[src/rtl/seq_stepper_if.sv]
// Command handshake bundle for seq_stepper: host drives RUN/STEP/HOLD/RESTART with an argument.
interface seq_stepper_if #(
  parameter int unsigned CNT_W = 8
);
  logic             cmd_valid;
  logic [1:0]       cmd_op;
  logic [CNT_W-1:0] cmd_arg;
  logic             cmd_ready;

  modport master (output cmd_valid, output cmd_op, output cmd_arg, input cmd_ready);
  modport slave  (input cmd_valid, input cmd_op, input cmd_arg, output cmd_ready);
endinterface

[src/rtl/seq_stepper.sv]
// Command-driven initiator for the 3-state odd/even sequencer; drives pause/restart, counts terminals.
// Optional response checker enabled by defining SEQ_STEPPER_CHECKER_EN.
module seq_stepper #(
  parameter int unsigned CNT_W = 8
) (
  input  logic             clk,
  input  logic             rst,
  seq_stepper_if.slave     cmd,
  output logic             o_pause,
  output logic             o_restart,
  input  logic [1:0]       i_fsm_state,
  input  logic             i_fsm_odd,
  input  logic             i_fsm_even,
  input  logic             i_fsm_terminal,
  output logic             o_busy,
  output logic             o_done,
  output logic [CNT_W-1:0] o_seq_count,
  output logic [2:0]       o_err
);
  localparam logic [1:0] OpRun     = 2'b00;
  localparam logic [1:0] OpStep    = 2'b01;
  localparam logic [1:0] OpRestart = 2'b11;

  localparam logic [1:0] FsmFirst  = 2'b11;
  localparam logic [1:0] FsmSecond = 2'b01;
  localparam logic [1:0] FsmThird  = 2'b10;

  typedef enum logic [2:0] {StIdle, StRun, StStep, StHold, StRestart} ctrl_e;

  ctrl_e            r_state, w_state_nxt;
  logic [CNT_W-1:0] r_cnt, w_cnt_nxt;
  logic [CNT_W-1:0] r_seq_count;
  logic             r_pause, w_pause_nxt;
  logic             r_restart, w_restart_nxt;
  logic             r_done, w_done_nxt;
  logic             w_accept;

  assign cmd.cmd_ready = (r_state == StIdle);
  assign w_accept      = cmd.cmd_valid & cmd.cmd_ready;

  always_ff @(posedge clk or posedge rst) begin
    if (rst) begin
      r_state     <= StIdle;
      r_cnt       <= '0;
      r_pause     <= 1'b1;
      r_restart   <= 1'b0;
      r_done      <= 1'b0;
      r_seq_count <= '0;
    end else begin
      r_state     <= w_state_nxt;
      r_cnt       <= w_cnt_nxt;
      r_pause     <= w_pause_nxt;
      r_restart   <= w_restart_nxt;
      r_done      <= w_done_nxt;
      if (i_fsm_terminal) r_seq_count <= r_seq_count + CNT_W'(1);
    end
  end

  always_comb begin
    w_state_nxt   = r_state;
    w_cnt_nxt     = r_cnt;
    w_pause_nxt   = r_pause;
    w_restart_nxt = 1'b0;
    w_done_nxt    = 1'b0;
    unique case (r_state)
      StIdle: begin
        w_pause_nxt = 1'b1;
        if (w_accept) begin
          w_cnt_nxt = cmd.cmd_arg;
          if (cmd.cmd_op == OpRestart) begin
            w_state_nxt   = StRestart;
            w_restart_nxt = 1'b1;
          end else if (cmd.cmd_arg == '0) begin
            // Zero-length command completes immediately without touching the FSM.
            w_done_nxt = 1'b1;
          end else begin
            case (cmd.cmd_op)
              OpRun: begin
                w_state_nxt = StRun;
                w_pause_nxt = 1'b0;
              end
              OpStep: begin
                w_state_nxt = StStep;
                w_pause_nxt = 1'b0;
              end
              default: w_state_nxt = StHold;
            endcase
          end
        end
      end
      StRun: begin
        w_pause_nxt = 1'b0;
        if (i_fsm_terminal) begin
          w_cnt_nxt = r_cnt - CNT_W'(1);
          // Pausing on the last terminal edge parks the FSM in FIRST.
          if (r_cnt == CNT_W'(1)) begin
            w_pause_nxt = 1'b1;
            w_state_nxt = StIdle;
            w_done_nxt  = 1'b1;
          end
        end
      end
      StStep, StHold: begin
        w_cnt_nxt   = r_cnt - CNT_W'(1);
        w_pause_nxt = (r_state == StHold);
        if (r_cnt == CNT_W'(1)) begin
          w_pause_nxt = 1'b1;
          w_state_nxt = StIdle;
          w_done_nxt  = 1'b1;
        end
      end
      StRestart: begin
        w_pause_nxt = 1'b1;
        w_state_nxt = StIdle;
        w_done_nxt  = 1'b1;
      end
      default: begin
        w_pause_nxt = 1'b1;
        w_state_nxt = StIdle;
      end
    endcase
  end

  assign o_pause     = r_pause;
  assign o_restart   = r_restart;
  assign o_busy      = (r_state != StIdle);
  assign o_done      = r_done;
  assign o_seq_count = r_seq_count;

`ifdef SEQ_STEPPER_CHECKER_EN
  logic [1:0] r_prev_state;
  logic       r_prev_pause;
  logic       r_prev_restart;
  logic       r_chk_en;
  logic [2:0] r_err;
  logic [1:0] w_exp_state;
  logic [2:0] w_err_now;

  always_comb begin
    w_exp_state = FsmFirst;
    if (r_prev_restart) begin
      w_exp_state = FsmFirst;
    end else if (r_prev_pause) begin
      w_exp_state = r_prev_state;
    end else begin
      case (r_prev_state)
        FsmFirst:  w_exp_state = FsmSecond;
        FsmSecond: w_exp_state = FsmThird;
        default:   w_exp_state = FsmFirst;
      endcase
    end
    w_err_now[0] = (i_fsm_state == 2'b00);
    w_err_now[1] = (i_fsm_state != w_exp_state);
    w_err_now[2] = (i_fsm_odd != ((i_fsm_state == FsmFirst) | (i_fsm_state == FsmThird))) |
                   (i_fsm_even != (i_fsm_state == FsmSecond)) |
                   (i_fsm_terminal != ((i_fsm_state == FsmThird) & (r_restart | ~r_pause)));
  end

  // r_chk_en skips the first cycle after reset, before a valid history exists.
  always_ff @(posedge clk or posedge rst) begin
    if (rst) begin
      r_prev_state   <= FsmFirst;
      r_prev_pause   <= 1'b1;
      r_prev_restart <= 1'b0;
      r_chk_en       <= 1'b0;
      r_err          <= 3'b000;
    end else begin
      r_prev_state   <= i_fsm_state;
      r_prev_pause   <= r_pause;
      r_prev_restart <= r_restart;
      r_chk_en       <= 1'b1;
      if (r_chk_en) r_err <= r_err | w_err_now;
    end
  end

  assign o_err = r_err;
`else
  logic w_unused;
  assign w_unused = ^{i_fsm_state, i_fsm_odd, i_fsm_even};
  assign o_err    = 3'b000;
`endif

endmodule
[src/flat_wrapper.sv]
// flat-port wrapper written by rule: the top's interface ports become plain ports
module seq_stepper_flat 
#(
  parameter int unsigned CNT_W = 8
)
  (clk, rst, o_pause, o_restart, i_fsm_state, i_fsm_odd, i_fsm_even, i_fsm_terminal, o_busy, o_done, o_seq_count, o_err, cmd_cmd_valid, cmd_cmd_op, cmd_cmd_arg, cmd_cmd_ready);
  seq_stepper_if #(.CNT_W(CNT_W)) cmd_i ();
  input  logic clk;
  input  logic rst;
  output logic o_pause;
  output logic o_restart;
  input  logic [1:0] i_fsm_state;
  input  logic i_fsm_odd;
  input  logic i_fsm_even;
  input  logic i_fsm_terminal;
  output logic o_busy;
  output logic o_done;
  output logic [CNT_W-1:0] o_seq_count;
  output logic [2:0] o_err;
  input wire logic [$bits(cmd_i.cmd_valid)-1:0] cmd_cmd_valid;
  input wire logic [$bits(cmd_i.cmd_op)-1:0] cmd_cmd_op;
  input wire logic [$bits(cmd_i.cmd_arg)-1:0] cmd_cmd_arg;
  output wire logic [$bits(cmd_i.cmd_ready)-1:0] cmd_cmd_ready;
  assign cmd_i.cmd_valid = cmd_cmd_valid;
  assign cmd_i.cmd_op = cmd_cmd_op;
  assign cmd_i.cmd_arg = cmd_cmd_arg;
  assign cmd_cmd_ready = cmd_i.cmd_ready;
  seq_stepper #(.CNT_W(CNT_W)) u_core (.clk(clk), .rst(rst), .cmd(cmd_i), .o_pause(o_pause), .o_restart(o_restart), .i_fsm_state(i_fsm_state), .i_fsm_odd(i_fsm_odd), .i_fsm_even(i_fsm_even), .i_fsm_terminal(i_fsm_terminal), .o_busy(o_busy), .o_done(o_done), .o_seq_count(o_seq_count), .o_err(o_err));
endmodule
[config.mk]
export PLATFORM = ihp-sg13g2
export DESIGN_NAME = seq_stepper_flat
export DESIGN_NICKNAME = d
export VERILOG_FILES = /design/src/rtl/seq_stepper_if.sv /design/src/rtl/seq_stepper.sv /design/src/flat_wrapper.sv
export SDC_FILE = /design/constraint.sdc
export NUM_CORES = 1
export LEC_CHECK = 0
export BUFFER_PORTS_ARGS = -buffer_cell sg13g2_buf_2
export CELL_PAD_IN_SITES_DETAIL_PLACEMENT = 0
export CELL_PAD_IN_SITES_GLOBAL_PLACEMENT = 2
export CORE_MARGIN = 24
export CORE_UTILIZATION = 37
export DETAILED_ROUTE_END_ITERATION = 8
export PLACE_DENSITY = 0.94
export SYNTH_ARGS = -nofsm -noshare
export SYNTH_HDL_FRONTEND = slang
export SYNTH_SLANG_ARGS = --single-unit
export TNS_END_PERCENT = 20
[constraint.sdc]
create_clock -name clk -period 2.5 [get_ports clk]
set_input_delay 0 -clock clk [delete_from_list [all_inputs] [get_ports clk]]
set_output_delay 0 -clock clk [all_outputs]
set_load 0.02 [all_outputs]
== Word level (Yosys, flattened, before mapping) ==
Index checks and enable logic that the tools add are counted.
Storage, ports and cells
  bits in registers: 22
  bits of input ports: 18
  output and inout bits: 16
  word-level logic and storage cells: 53
Operators by class
  $add $sub $neg: 2
  eq/ne operators: 10
  multiplexer cells: 25
  bitwise logic cells: 1
  reductions and logical operators: 9
Operator list (count)
  case mux 8 bit (3 select lines): 1
  two-way mux 8 bit: 2
  two-way mux 3 bit: 5
  two-way mux 1 bit: 13
  case mux 3 bit (3 select lines): 1
  adder 8 x 1 -> 8 bit, second input constant: 1
  equality test 8 x 1 -> 1 bit, second input constant: 1
  zero test 8 bit: 1
  subtractor 8 x 1 -> 8 bit, second input constant: 1
  equality test 3 x 2 -> 1 bit, second input constant: 2
  AND reduction 3 bit: 2
  nonzero test 3 bit: 2
  inequality test 2 bit, second input constant: 2
  case mux 1 bit (4 select lines): 1
  case mux 2 bit (2 select lines): 1
  OR reduction 2 bit: 2
  equality test 3 x 1 -> 1 bit, second input constant: 1
  equality test 3 bit, second input constant: 1
  zero test 3 bit: 1
  inequality test 3 bit, second input constant: 1
  case mux 1 bit (3 select lines): 1
  equality test 2 x 1 -> 1 bit, second input constant: 1
  equality test 2 bit, second input constant: 1
  zero test 2 bit: 1
  bitwise AND 1 bit: 1

== Logic depth before layout (Yosys ltp) ==
Gate-level depths: netlist (run 1).
  word-level depth: 7
  mapped depth: 5
  gate-level depth less buffers: 4

== Least setup slack after synthesis (run 1) ==
No wires, ideal clock.
  path kind: flip-flop to flip-flop
  from: register u_core.r_state[0]
  to: register u_core.r_restart, in the netlist u_core.o_restart
  library setup time: 0.132 ns
  arrival: 0.830 ns
  data required time: 2.368 ns
  setup slack: 1.538 ns
  stages on the path, launching flop included: 5
  path buffers: 0
  clock period less this slack: 0.962 ns
  cells stage by stage: dfrbpq_1 or2_1 nor2_1 inv_1 nor3_1
On the way
  word-level cells in the longest chain between the ends: 4
RTL lines
  start: declaration: line seq_stepper.sv:30  | ctrl_e r_state, w_state_nxt;
  start signal: assignment: line seq_stepper.sv:43  | r_state <= StIdle;
  start signal: assignment: line seq_stepper.sv:50  | r_state <= w_state_nxt;
  zero test 3 bit *: line seq_stepper.sv:38  | assign cmd.cmd_ready = (r_state == StIdle);
  net cmd_cmd_ready: line flat_wrapper.sv:23  | output wire logic [$bits(cmd_i.cmd_ready)-1:0] cmd_cmd_ready;
  bitwise AND 1 bit: line seq_stepper.sv:39  | assign w_accept = cmd.cmd_valid & cmd.cmd_ready;
  two-way mux 1 bit: line seq_stepper.sv:68  | if (w_accept) begin
  two-way mux 1 bit *: line seq_stepper.sv:65  | unique case (r_state)
  net u_core.w_restart_nxt: line seq_stepper.sv:34  | logic r_restart, w_restart_nxt;
  end signal: assignment: line seq_stepper.sv:53  | r_restart <= w_restart_nxt;
  end: declaration: line seq_stepper.sv:34
Mark *: on every way through the listed nets, which the timed path passes. The rest lies on a longest branch.
A chain may end at the register's enable or synchronous reset.

== Final worst setup path (run 1) ==
  from: register u_core.r_state[0]
  to: register u_core.r_cnt[1]
On the way
  word-level cells in the longest chain between the ends: 4
  elaborated cells on any way between the ends: 11
  those cells by class: 5 x eq/ne; 1 x mux; 1 x bitwise; 4 x reduce/logical
RTL lines
  equality test 3 x 2 -> 1 bit / zero test 3 bit (equally long branches): line seq_stepper.sv:65, seq_stepper.sv:38
  OR reduction 2 bit / bitwise AND 1 bit (equally long branches): line seq_stepper.sv:65, seq_stepper.sv:39
  nonzero test 3 bit (no source line) / inequality test 2 bit (equally long branches)
  AND reduction 3 bit (no source line)
  end signal: assignment: line seq_stepper.sv:51  | r_cnt <= w_cnt_nxt;
  end: declaration: line seq_stepper.sv:31  | logic [CNT_W-1:0] r_cnt, w_cnt_nxt;
Parallel ways exist; a longest one is shown, timed or not.

==> results of run 1 <==
report_power, final:
part,internal [mW],switching [mW]
sequential,0.669,0.0874
clock,0.0762,0.0801
combinational,0.171,0.203
total,0.917,0.370
per-stage QoR:
stage | instances | utilization [%] | setup slack [ps] | cell area [um^2]
floorplan | 131 | - | 1540 | 2170
global placement | 158 | 44.2 | 1390 | 2410
detailed placement | 158 | 44.2 | 1370 | 2410
CTS | 168 | 46.6 | 1350 | 2540
global route | 168 | 46.6 | 1240 | 2540
finish | 168 | 46.6 | 1330 | 2540
path summary, 6_finish.rpt:
path | endpoint | slack (ps) | depth (start not counted)
setup reg to reg | u_core.r_cnt[1]$_DFFE_PP0P_ | 1330 | 5
min in group asynchronous | u_core.o_done$_DFF_PP0_ | 160 | 2
hold reg to reg | u_core.o_seq_count[7]$_DFFE_PP0P_ | 290 | 1
max in group asynchronous | u_core.r_cnt[6]$_DFFE_PP0P_ | 2030 | 3
setup / recovery | u_core.r_cnt[1]$_DFFE_PP0P_ | 1330 | 5
hold / removal | u_core.r_cnt[6]$_DFFE_PP0P_ | 7 | 3
worst reg2reg max path, delay by kind of cell (launching register included):
| family | cells | stage delay (ps) |
|---|---|---|
| flops | 1 | 250 |
| mux | 1 | 170 |
| buf+inv | 1 | 190 |
| simple gates | 2 | 370 |
| compound gates | 1 | 70 |
routing by layer:
metal	GRT usage, %	part of all wire (%)	vias up
Metal1	-	-	547
Metal5	0	0	-
Metal3	6.31	44	6
Metal4	0	0.67	0
Metal2	10.4	55	453
flip-flops by register name (all words and copies together) (netlist names):
register / count
u_core.r_cnt: 8
u_core.o_seq_count: 8
u_core.r_state: 3
u_core.o_pause: 1
u_core.o_restart: 1
u_core.o_done: 1
layout make-up:
type / count / area, um^2 / share of cell area, %
Sequential cell: 22 / 1080 / 42.5
Multi-Input combinational cell: 93 / 982 / 38.7
Timing Repair Buffer: 35 / 328 / 12.9
Clock buffer: 5 / 72.6 / 2.86
Inverter: 8 / 45.4 / 1.79
Tie cell: 3 / 21.8 / 0.858
Clock inverter: 2 / 10.9 / 0.429
cells in the final DEF, fill, tap and decap left out, types with 2 or more instances in the layout:
cell	synthesis	routed
a21o_1	9	9
a21oi_1	9	9
a22oi_1	3	3
buf_1	3	6
buf_2	2	26
buf_4	0	5
dfrbpq_1	22	22
dlygate4sd3_1	0	3
inv_1	7	9
mux2_1	2	2
nand2_1	10	10
nand2b_1	2	2
nand3_1	8	8
nand4_1	2	2
nor2_1	7	7
nor3_1	5	5
nor3_2	2	2
nor4_1	2	2
o21ai_1	11	11
tielo	1	3
xnor2_1	5	5
xor2_1	4	4
cell families (layout without fill, tap and decap cells):
group                     Yosys count  after routing  synth area share (%)
and+or+nand+nor                    48             48                  21.2
muxes                               2              2                  1.69
AOI/OAI and AO/OA                  34             34                  16.6
DFF                                22             22                  50.1
xor gates and xnor gates            9              9                  6.07
other                               1              3                 0.337
buffers and inverters              13             50                  3.96
synth_stat cells, drive strengths merged:
master,n
a21o,9
a21oi,10
a221oi,1
a22oi,3
and2,1
and3,2
and4,2
buf,5
dfrbpq,22
inv,8
mux2,2
nand2,10
nand2b,2
nand3,8
nand3b,1
nand4,2
nor2,8
nor2b,1
nor3,7
nor4,2
o21ai,11
or2,1
or4,1
tielo,1
xnor2,5
xor2,4
==> flow_summary.json, run 1 <==
{
  "status": "finished, final reports clean",
  "clock_latency_ps": 190,
  "wl_metal3_mm": 1.91,
  "relSlewSlack_pct": 87.6,
  "cp.arrival_ps": 1240,
  "dp_hpwl_mm": 3.36,
  "metal2Wirelength_mm": 2.39,
  "h-tree-depth": 2,
  "clock_skew_ps": 5.44,
  "cp_num_buf_inv": 1,
  "r2r_start": "u_core.r_state[0]$_DFFE_PP0P_",
  "num_vias": 1006,
  "grt_pass1_vias": 1050,
  "grt_overflow": 0,
  "cts_buffers": 5,
  "worstPathRequired_ps": 2570,
  "grtUsageTotal_pct": 4.07,
  "cts.path.max_buffers": 2,
  "pin_count": 34,
  "synth_cell_types": 33,
  "initial_core_util_pct": 39.5,
  "coreArea_mm2": 0.00545,
  "setup_tns_ps": 0,
  "crit_start": "u_core.r_state[0]$_DFFE_PP0P_",
  "power_leakage_nw": 192,
  "antenna_found_initial": 0,
  "crit_family": "simple AND/OR/NAND/NOR gates",
  "postCtsSetupBuffers": 0,
  "totalWireLength_mm": 4.33,
  "drive_gt1_share_pct": 22.6,
  "wire_per_inst_um": 25.8,
  "syn_area_per_cell_um2": 16.7,
  "drtIter0Drc": 53,
  "port_buffers": 26,
  "drc": 0,
  "die_width_um": 124,
  "holdCritPathClass": "in -> reg",
  "critPathSlowestCell": "dfrbpq_1",
  "die_h_um": 124,
  "synth-seq-area-share_pct": 50.1,
  "max_freq_mhz": 854,
  "holdCritStartpoint": "cmd_cmd_arg[6]",
  "syn_inst": 129,
  "hold_viol_final": 0,
  "cap_violations": 0,
  "n_tap_cell": 0,
  "placementRows": 19,
  "crit_type": "reg -> reg",
  "yosys_warnings": 1,
  "num-fill-cells": 341,
  "drv_fanout": 0,
  "synth_area_leaders": "dfrbpq_1 50%, a21o_1 5.3%, o21ai_1 4.6%, a21oi_1 3.8%, nand2_1 3.4%",
  "power_density_mw_per_mm2": 507,
  "path_cells": "or2_1 -> buf_1 -> nand2_1 -> mux2_1 -> a21oi_1",
  "cts_tree": "built",
  "cts_root_buf": "buf_4",
  "ctsHoldBuffers": 3,
  "synth_top_cell_by_area": "dfrbpq_1",
  "drv_slew": 0,
  "synth-seq-cells": 22,
  "synth_top_area_share_pct": 50.1,
  "dieArea_mm2": 0.0154,
  "tightestPinTransition_ps": 311,
  "end_kind": "flip-flop",
  "areaGrowthSynthToFinish_pct": 18.0,
  "vdd.ir_drop.worst_v": 0.00208,
  "design_power_total_mw": 1.29,
  "startpoint_type": "flip-flop",
  "cts.clk_slew.worst_paths_ps": 50,
  "slowest_delay_ps": 250,
  "vias_per_cell": 5.99,
  "final-setup-viol-count": 0,
  "netlist_area_mm2": 0.00215,
  "antenna_cells": 0,
  "dr_wl_metal4_um": 29,
  "hold_slack_ps": 7.18,
  "cp_max_fo": 8,
  "dr.pass1.iters": 4,
  "nNetsFinal": 186,
  "clock_sinks": 22,
  "antenna_left": 0,
  "gp_congestion": 0.497,
  "grt_max_degree": 9,
  "grt_pass1_wl_mm": 6.97,
  "cts_resized": 0,
  "period_minus_slack_ps": 1170,
  "rsz0062_at_grt": "false",
  "post-route-period-util_pct": 46.9
}
Power figures use the tool's default switching activity.
==> run 2: changes to the inputs <==
- CORE_UTILIZATION: 37 -> 34
- PLACE_DENSITY: 0.94 -> 0.88
- clock period: 2.5 -> 1.2 ns (I/O delays scaled with it)
==> flow_summary.json, run 2 (synthesis gave the netlist of run 1 again) <==
{
  "n_tap_cell": 0,
  "cts_tree": "built",
  "setup_tns_ps": 0,
  "gp_congestion": 0.525,
  "critPathSlowestCell": "dlygate4sd3_1",
  "power_leakage_nw": 225,
  "vias_per_cell": 6.13,
  "cts_buffers": 5,
  "end_kind": "flip-flop",
  "wire_per_inst_um": 25.5,
  "holdCritStartpoint": "cmd_cmd_op[1]",
  "final_cell_mix": "26 x buf_2, 22 x dfrbpq_1, 11 x o21ai_1, 10 x nand2_1",
  "grt_overflow": 0,
  "cap_violations": 0,
  "die_width_um": 128,
  "hold_viol_final": 0,
  "grtUsageTotal_pct": 3.97,
  "reg2regPathDepth": 5,
  "h-tree-depth": 2,
  "grt_util_metal4_pct": 0.0582,
  "pin_count": 34,
  "final_area_mm2": 0.00256,
  "cts.path.max_buffers": 2,
  "startpoint_type": "input port",
  "use_metal2_pct": 9.83,
  "post-route-period-util_pct": 86.1,
  "relSlewSlack_pct": 88.1,
  "drc": 0,
  "place_area_mm2": 0.00241,
  "drtIter0Drc": 55,
  "clock_latency_ps": 190,
  "antenna_cells": 0,
  "rsz0062_at_grt": "false",
  "crit_family": "buffers and inverters",
  "antenna_found_initial": 0,
  "grt_pass1_wl_mm": 7.11,
  "grt_pass1_vias": 1125,
  "vdd.ir_drop.worst_v": 0.00450,
  "drv_fanout": 0,
  "cp.arrival_ps": 1110,
  "drive_gt1_share_pct": 22.4,
  "use_metal3_pct": 6.36,
  "drv_slew": 0,
  "port_buffers": 26,
  "num-fill-cells": 378,
  "path_cells": "dlygate4sd3_1 -> buf_2 -> a21oi_1 -> a21oi_2 -> buf_1 -> o21ai_1 -> a21o_1",
  "num_vias": 1042,
  "cts_resized": 0,
  "clock_skew_ps": 4.44,
  "nNetsFinal": 188,
  "totalWireLength_mm": 4.33,
  "die_h_um": 128,
  "coreArea_mm2": 0.00599,
  "worstPathRequired_ps": 1280,
  "dp_hpwl_mm": 3.45,
  "slowest_delay_ps": 360,
  "cts.clk_slew.worst_paths_ps": 50,
  "holdCritPathClass": "in -> reg",
  "hold_end": "u_core.r_state[2]$_DFFE_PP0P_",
  "period_minus_slack_ps": 1030,
  "r2r_start": "u_core.r_state[0]$_DFFE_PP0P_",
  "grt-busiest-layer": "Metal2",
  "worstReg2RegEnd": "u_core.r_cnt[1]$_DFFE_PP0P_",
  "reg2reg_setup_slack_ps": 180,
  "cp_num_buf_inv": 3,
  "crit_type": "in -> reg",
  "placementRows": 20,
  "power_density_mw_per_mm2": 1050,
  "dieArea_mm2": 0.0163,
  "initial_core_util_pct": 35.9,
  "max_freq_mhz": 968,
  "areaGrowthSynthToFinish_pct": 19.1,
  "hold_depth": 3,
  "status": "finished, final reports clean",
  "cp_max_fo": 8,
  "dr.pass1.iters": 4,
  "final_common_cell": "buf_2",
  "clock_sinks": 22,
  "antenna_left": 0,
  "crit_cells": 7,
  "cts_root_buf": "buf_4",
  "grt_max_degree": 9,
  "tightestPinTransition_ps": 298,
  "final-setup-viol-count": 0
}
run 2: changes by cell type in the layout (fill, tap and decap cells not counted), sizes merged:
cell,before,now
buf,37,38
dlygate4sd3,3,4
run 2: where the power goes:
| part | switching, mW | internal [mW] |
|---|---|---|
| sequential | 0.187 | 1.40 |
| clock | 0.159 | 0.158 |
| combinational | 0.426 | 0.359 |
| total | 0.772 | 1.91 |
run 2: per-layer routing:
| layer | vias up | wire length, um | share of wire (%) |
|---|---|---|---|
| Metal2 | 484 | 2310 | 53 |
| Metal3 | 6 | 2000 | 46 |
| Metal5 | - | 0 | 0 |
| Metal1 | 552 | - | - |
| Metal4 | 0 | 20 | 0.46 |
run 2: through the flow:
| step | hold WS, ps | total power [mW] | cells | setup slack [ps] | util, % |
|---|---|---|---|---|---|
| after floorplan | 73.2 | 2.09 | 131 | 238 | - |
| after global placement | 164 | 2.34 | 159 | 221 | 40.3 |
| after detailed placement | 167 | 2.38 | 159 | 206 | 40.3 |
| after CTS | 4.58 | 2.71 | 170 | 180 | 42.8 |
| after global routing | 1.94 | 2.86 | 170 | 86.5 | 42.8 |
| final | 12.0 | 2.68 | 170 | 167 | 42.8 |
run 2: area by class of cell:
| class | instances | area (um^2) | area share, % |
|---|---|---|---|
| Clock inverter | 2 | 10.9 | 0.425 |
| Clock buffer | 5 | 72.6 | 2.83 |
| Sequential cell | 22 | 1080 | 42.1 |
| Inverter | 8 | 45.4 | 1.77 |
| Tie cell | 3 | 21.8 | 0.850 |
| Timing Repair Buffer | 37 | 352 | 13.7 |
| Multi-Input combinational cell | 93 | 982 | 38.3 |
run 2: worst min-delay path, stage by stage:
cell and delay, ps:
buf_2 70, nand2_1 60, nor3_1 40
run 2: worst max-delay path by stage:
stage	startpoint	to	slack (ps)
after floorplan	u_core.r_state[0]$_DFFE_PP0P_	u_core.o_restart$_DFF_PP0_	240
after global placement	u_core.r_state[0]$_DFFE_PP0P_	u_core.r_cnt[0]$_DFFE_PP0P_	220
after detailed placement	u_core.r_state[0]$_DFFE_PP0P_	u_core.r_cnt[2]$_DFFE_PP0P_	210
after CTS	i_fsm_terminal	u_core.r_cnt[2]$_DFFE_PP0P_	180
after global routing	u_core.r_state[0]$_DFFE_PP0P_	u_core.r_cnt[2]$_DFFE_PP0P_	90
final	i_fsm_terminal	u_core.r_cnt[2]$_DFFE_PP0P_	170
run 2: what timing repair did:
item,CTS,global route
hold buffers,4,0
hold endpoints to repair,4,0
setup buffers,0,0
==> run 3: changes to the inputs <==
- ABC_AREA: default -> 1
- CORE_UTILIZATION: 34 -> 33
- PLACE_DENSITY: 0.88 -> default
- PLACE_DENSITY_LB_ADDON: default -> 0.1
==> flow_summary.json, run 3 <==
{
  "p_sw_uw": 984,
  "setup_tns_ps": 0,
  "clock_sinks": 22,
  "power_leakage_nw": 255,
  "nNetsFinal": 229,
  "power.internal_mw": 2.03,
  "metal2Wirelength_mm": 2.34,
  "grtUsageTotal_pct": 3.74,
  "antenna_cells": 0,
  "yosys_warnings": 1,
  "design_power_total_mw": 3.01,
  "dr_wl_metal4_um": 33,
  "cts_tree": "built",
  "wire_per_inst_um": 21.5,
  "num-fill-cells": 452,
  "cts.path.max_buffers": 2,
  "clock_latency_ps": 190,
  "die_width_um": 132,
  "totalWireLength_mm": 4.53,
  "port_buffers": 26,
  "end_kind": "flip-flop",
  "grt_pass1_wl_mm": 7.34,
  "drc": 0,
  "max_freq_mhz": 963,
  "n_tap_cell": 0,
  "dieArea_mm2": 0.0175,
  "synth-main-ff-cell": "dfrbpq_1",
  "final-setup-viol-count": 0,
  "synth_common_cells": "38 x nand2_1, 23 x nor2_1, 22 x dfrbpq_1, 22 x inv_1, 12 x nand3_1",
  "synth-seq-cells": 22,
  "cp.arrival_ps": 1110,
  "cp_max_fo": 6,
  "synth_cell_types": 20,
  "coreArea_mm2": 0.00667,
  "synth_most_common_cell": "nand2_1",
  "drv_slew": 0,
  "period_minus_slack_ps": 1040,
  "vdd.ir_drop.worst_v": 0.00811,
  "relSlewSlack_pct": 91.0,
  "drtIter0Drc": 31,
  "rsz0062_at_grt": "false",
  "antenna_left": 0,
  "pin_count": 34,
  "die_h_um": 132,
  "power_density_mw_per_mm2": 1120,
  "antenna_found_initial": 0,
  "grt_max_degree": 9,
  "power_switching_share_pct": 32.7,
  "syn_inst": 172,
  "startpoint_type": "flip-flop",
  "combPwrFrac_pct": 37.5,
  "multiInputGateArea_mm2": 0.00107,
  "p_seq_share_pct": 52.0,
  "cts_buffers": 5,
  "wl_metal3_mm": 2.16,
  "postCtsSetupBuffers": 0,
  "placementRows": 21,
  "areaGrowthSynthToFinish_pct": 15.1,
  "reg2reg_setup_slack_ps": 160,
  "gp_congestion": 0.503,
  "vias_per_cell": 5.27,
  "synth_top_area_share_pct": 45.9,
  "synth_top_cell_by_area": "dfrbpq_1",
  "cts.clk_slew.worst_paths_ps": 40,
  "grt_pass1_vias": 1212,
  "dr.pass1.iters": 4,
  "ctsHoldBuffers": 2,
  "crit_type": "reg -> reg",
  "drv_fanout": 0,
  "cts_root_buf": "buf_4",
  "hold_viol_final": 0,
  "initial_core_util_pct": 35.2,
  "cap_violations": 0,
  "final_common_cell": "nand2_1",
  "status": "finished, final reports clean",
  "post-route-period-util_pct": 86.5,
  "grt_overflow": 0,
  "tightestPinTransition_ps": 225,
  "clock_skew_ps": 2.27,
  "h-tree-depth": 2,
  "drive_gt1_share_pct": 22.3,
  "cts_resized": 0,
  "final_cell_mix": "38 x nand2_1, 29 x buf_2, 24 x inv_1, 23 x nor2_1, 22 x dfrbpq_1",
  "synth_area_leaders": "dfrbpq_1 46%, nand2_1 12%, nor2_1 7.1%, inv_1 5.1%, nand3_1 4.6%",
  "worstPathRequired_ps": 1270,
  "syn_area_per_cell_um2": 13.6,
  "seqCellArea_mm2": 0.00108,
  "holdCritPathClass": "in -> reg",
  "pwr-share-clk_pct": 10.5,
  "netlist_area_mm2": 0.00235,
  "dp_hpwl_mm": 3.70,
  "num_vias": 1111,
  "synth-seq-area-share_pct": 45.9
}
==> run 3: changes by cell type in the layout (fill, tap and decap cells not counted), sizes merged, moves of 3 or more <==
| cell | change |
|---|---|
| nand2 | +34 |
| nor2 | +20 |
| inv | +14 |
| a21o | -9 |
| a21oi | -6 |
| nand3 | +4 |
| nor2b | +4 |
| nand2b | +3 |
| o21ai | -3 |
==> run 3: power by group through the flow <==
stage / clock network [mW] / logic, mW / registers, mW
detailed placement: 0 / 1.14 / 1.58
global placement: 0 / 1.13 / 1.57
global route: 0.365 / 1.29 / 1.60
CTS: 0.340 / 1.15 / 1.57
finish: 0.316 / 1.13 / 1.57
floorplan: 0 / 0.791 / 1.61
==> run 3: worst paths after layout <==
| path | cells after the start | start | end |
|---|---|---|---|
| max | 7 | u_core.r_state[2]$_DFFE_PP0P_ | u_core.r_cnt[3]$_DFFE_PP0P_ |
| min | 3 | cmd_cmd_op[1] | u_core.o_restart$_DFF_PP0_ |
| max reg2reg | 7 | u_core.r_state[2]$_DFFE_PP0P_ | u_core.r_cnt[3]$_DFFE_PP0P_ |
| min reg2reg | 1 | u_core.o_seq_count[7]$_DFFE_PP0P_ | u_core.o_seq_count[7]$_DFFE_PP0P_ |
| max in group asynchronous | 3 | rst | u_core.o_seq_count[4]$_DFFE_PP0P_ |
| min in group asynchronous | 2 | rst | u_core.o_seq_count[3]$_DFFE_PP0P_ |
==> run 3: critical path, stage by stage, from the launching register on <==
cell,delay [ps]
dfrbpq_1,250
inv_1,110
nand3_1,80
nand2_2,70
nor2_2,130
buf_1,140
a21oi_1,80
nor2_1,60
==> run 3: final cells by class <==
cell class | instances | area share (%)
Timing Repair Buffer | 35 | 12.0
Multi-Input combinational cell | 122 | 39.7
Inverter | 22 | 4.44
Tie cell | 3 | 0.806
Clock buffer | 5 | 2.69
Clock inverter | 2 | 0.403
Sequential cell | 22 | 39.9
==> run 3: kinds of logic (layout without fill, tap and decap cells) <==
| group | count (synthesis) | in the layout | share of synthesized area, % |
|---|---|---|---|
| simple gates | 101 | 101 | 35.7 |
| xor+xnor | 8 | 8 | 4.95 |
| other cells | 1 | 3 | 0.309 |
| buf+inv | 27 | 64 | 8.04 |
| flops | 22 | 22 | 45.9 |
| compound gates | 13 | 13 | 5.10 |
==> run 3: per-stage QoR <==
stage | hold WS [ps] | instances | utilization [%] | cell area [um^2] | setup WS (ps)
finish | 21.0 | 211 | 40.5 | 2700 | 162
global route | 22.4 | 211 | 40.5 | 2700 | 34.4
CTS | 9.30 | 211 | 40.5 | 2700 | 157
detailed placement | 177 | 202 | 38.7 | 2580 | 179
global placement | 165 | 202 | 38.7 | 2580 | 187
floorplan | 73.2 | 174 | - | 2360 | 310
==> run 3: per-layer routing <==
layer   track usage [%]  part of all wire, %  vias to the layer above
Metal3             6.43                   48                        7
Metal5                0                    0                        -
Metal2             8.76                   52                      485
Metal4                0                 0.73                        0
Metal1                -                    -                      619
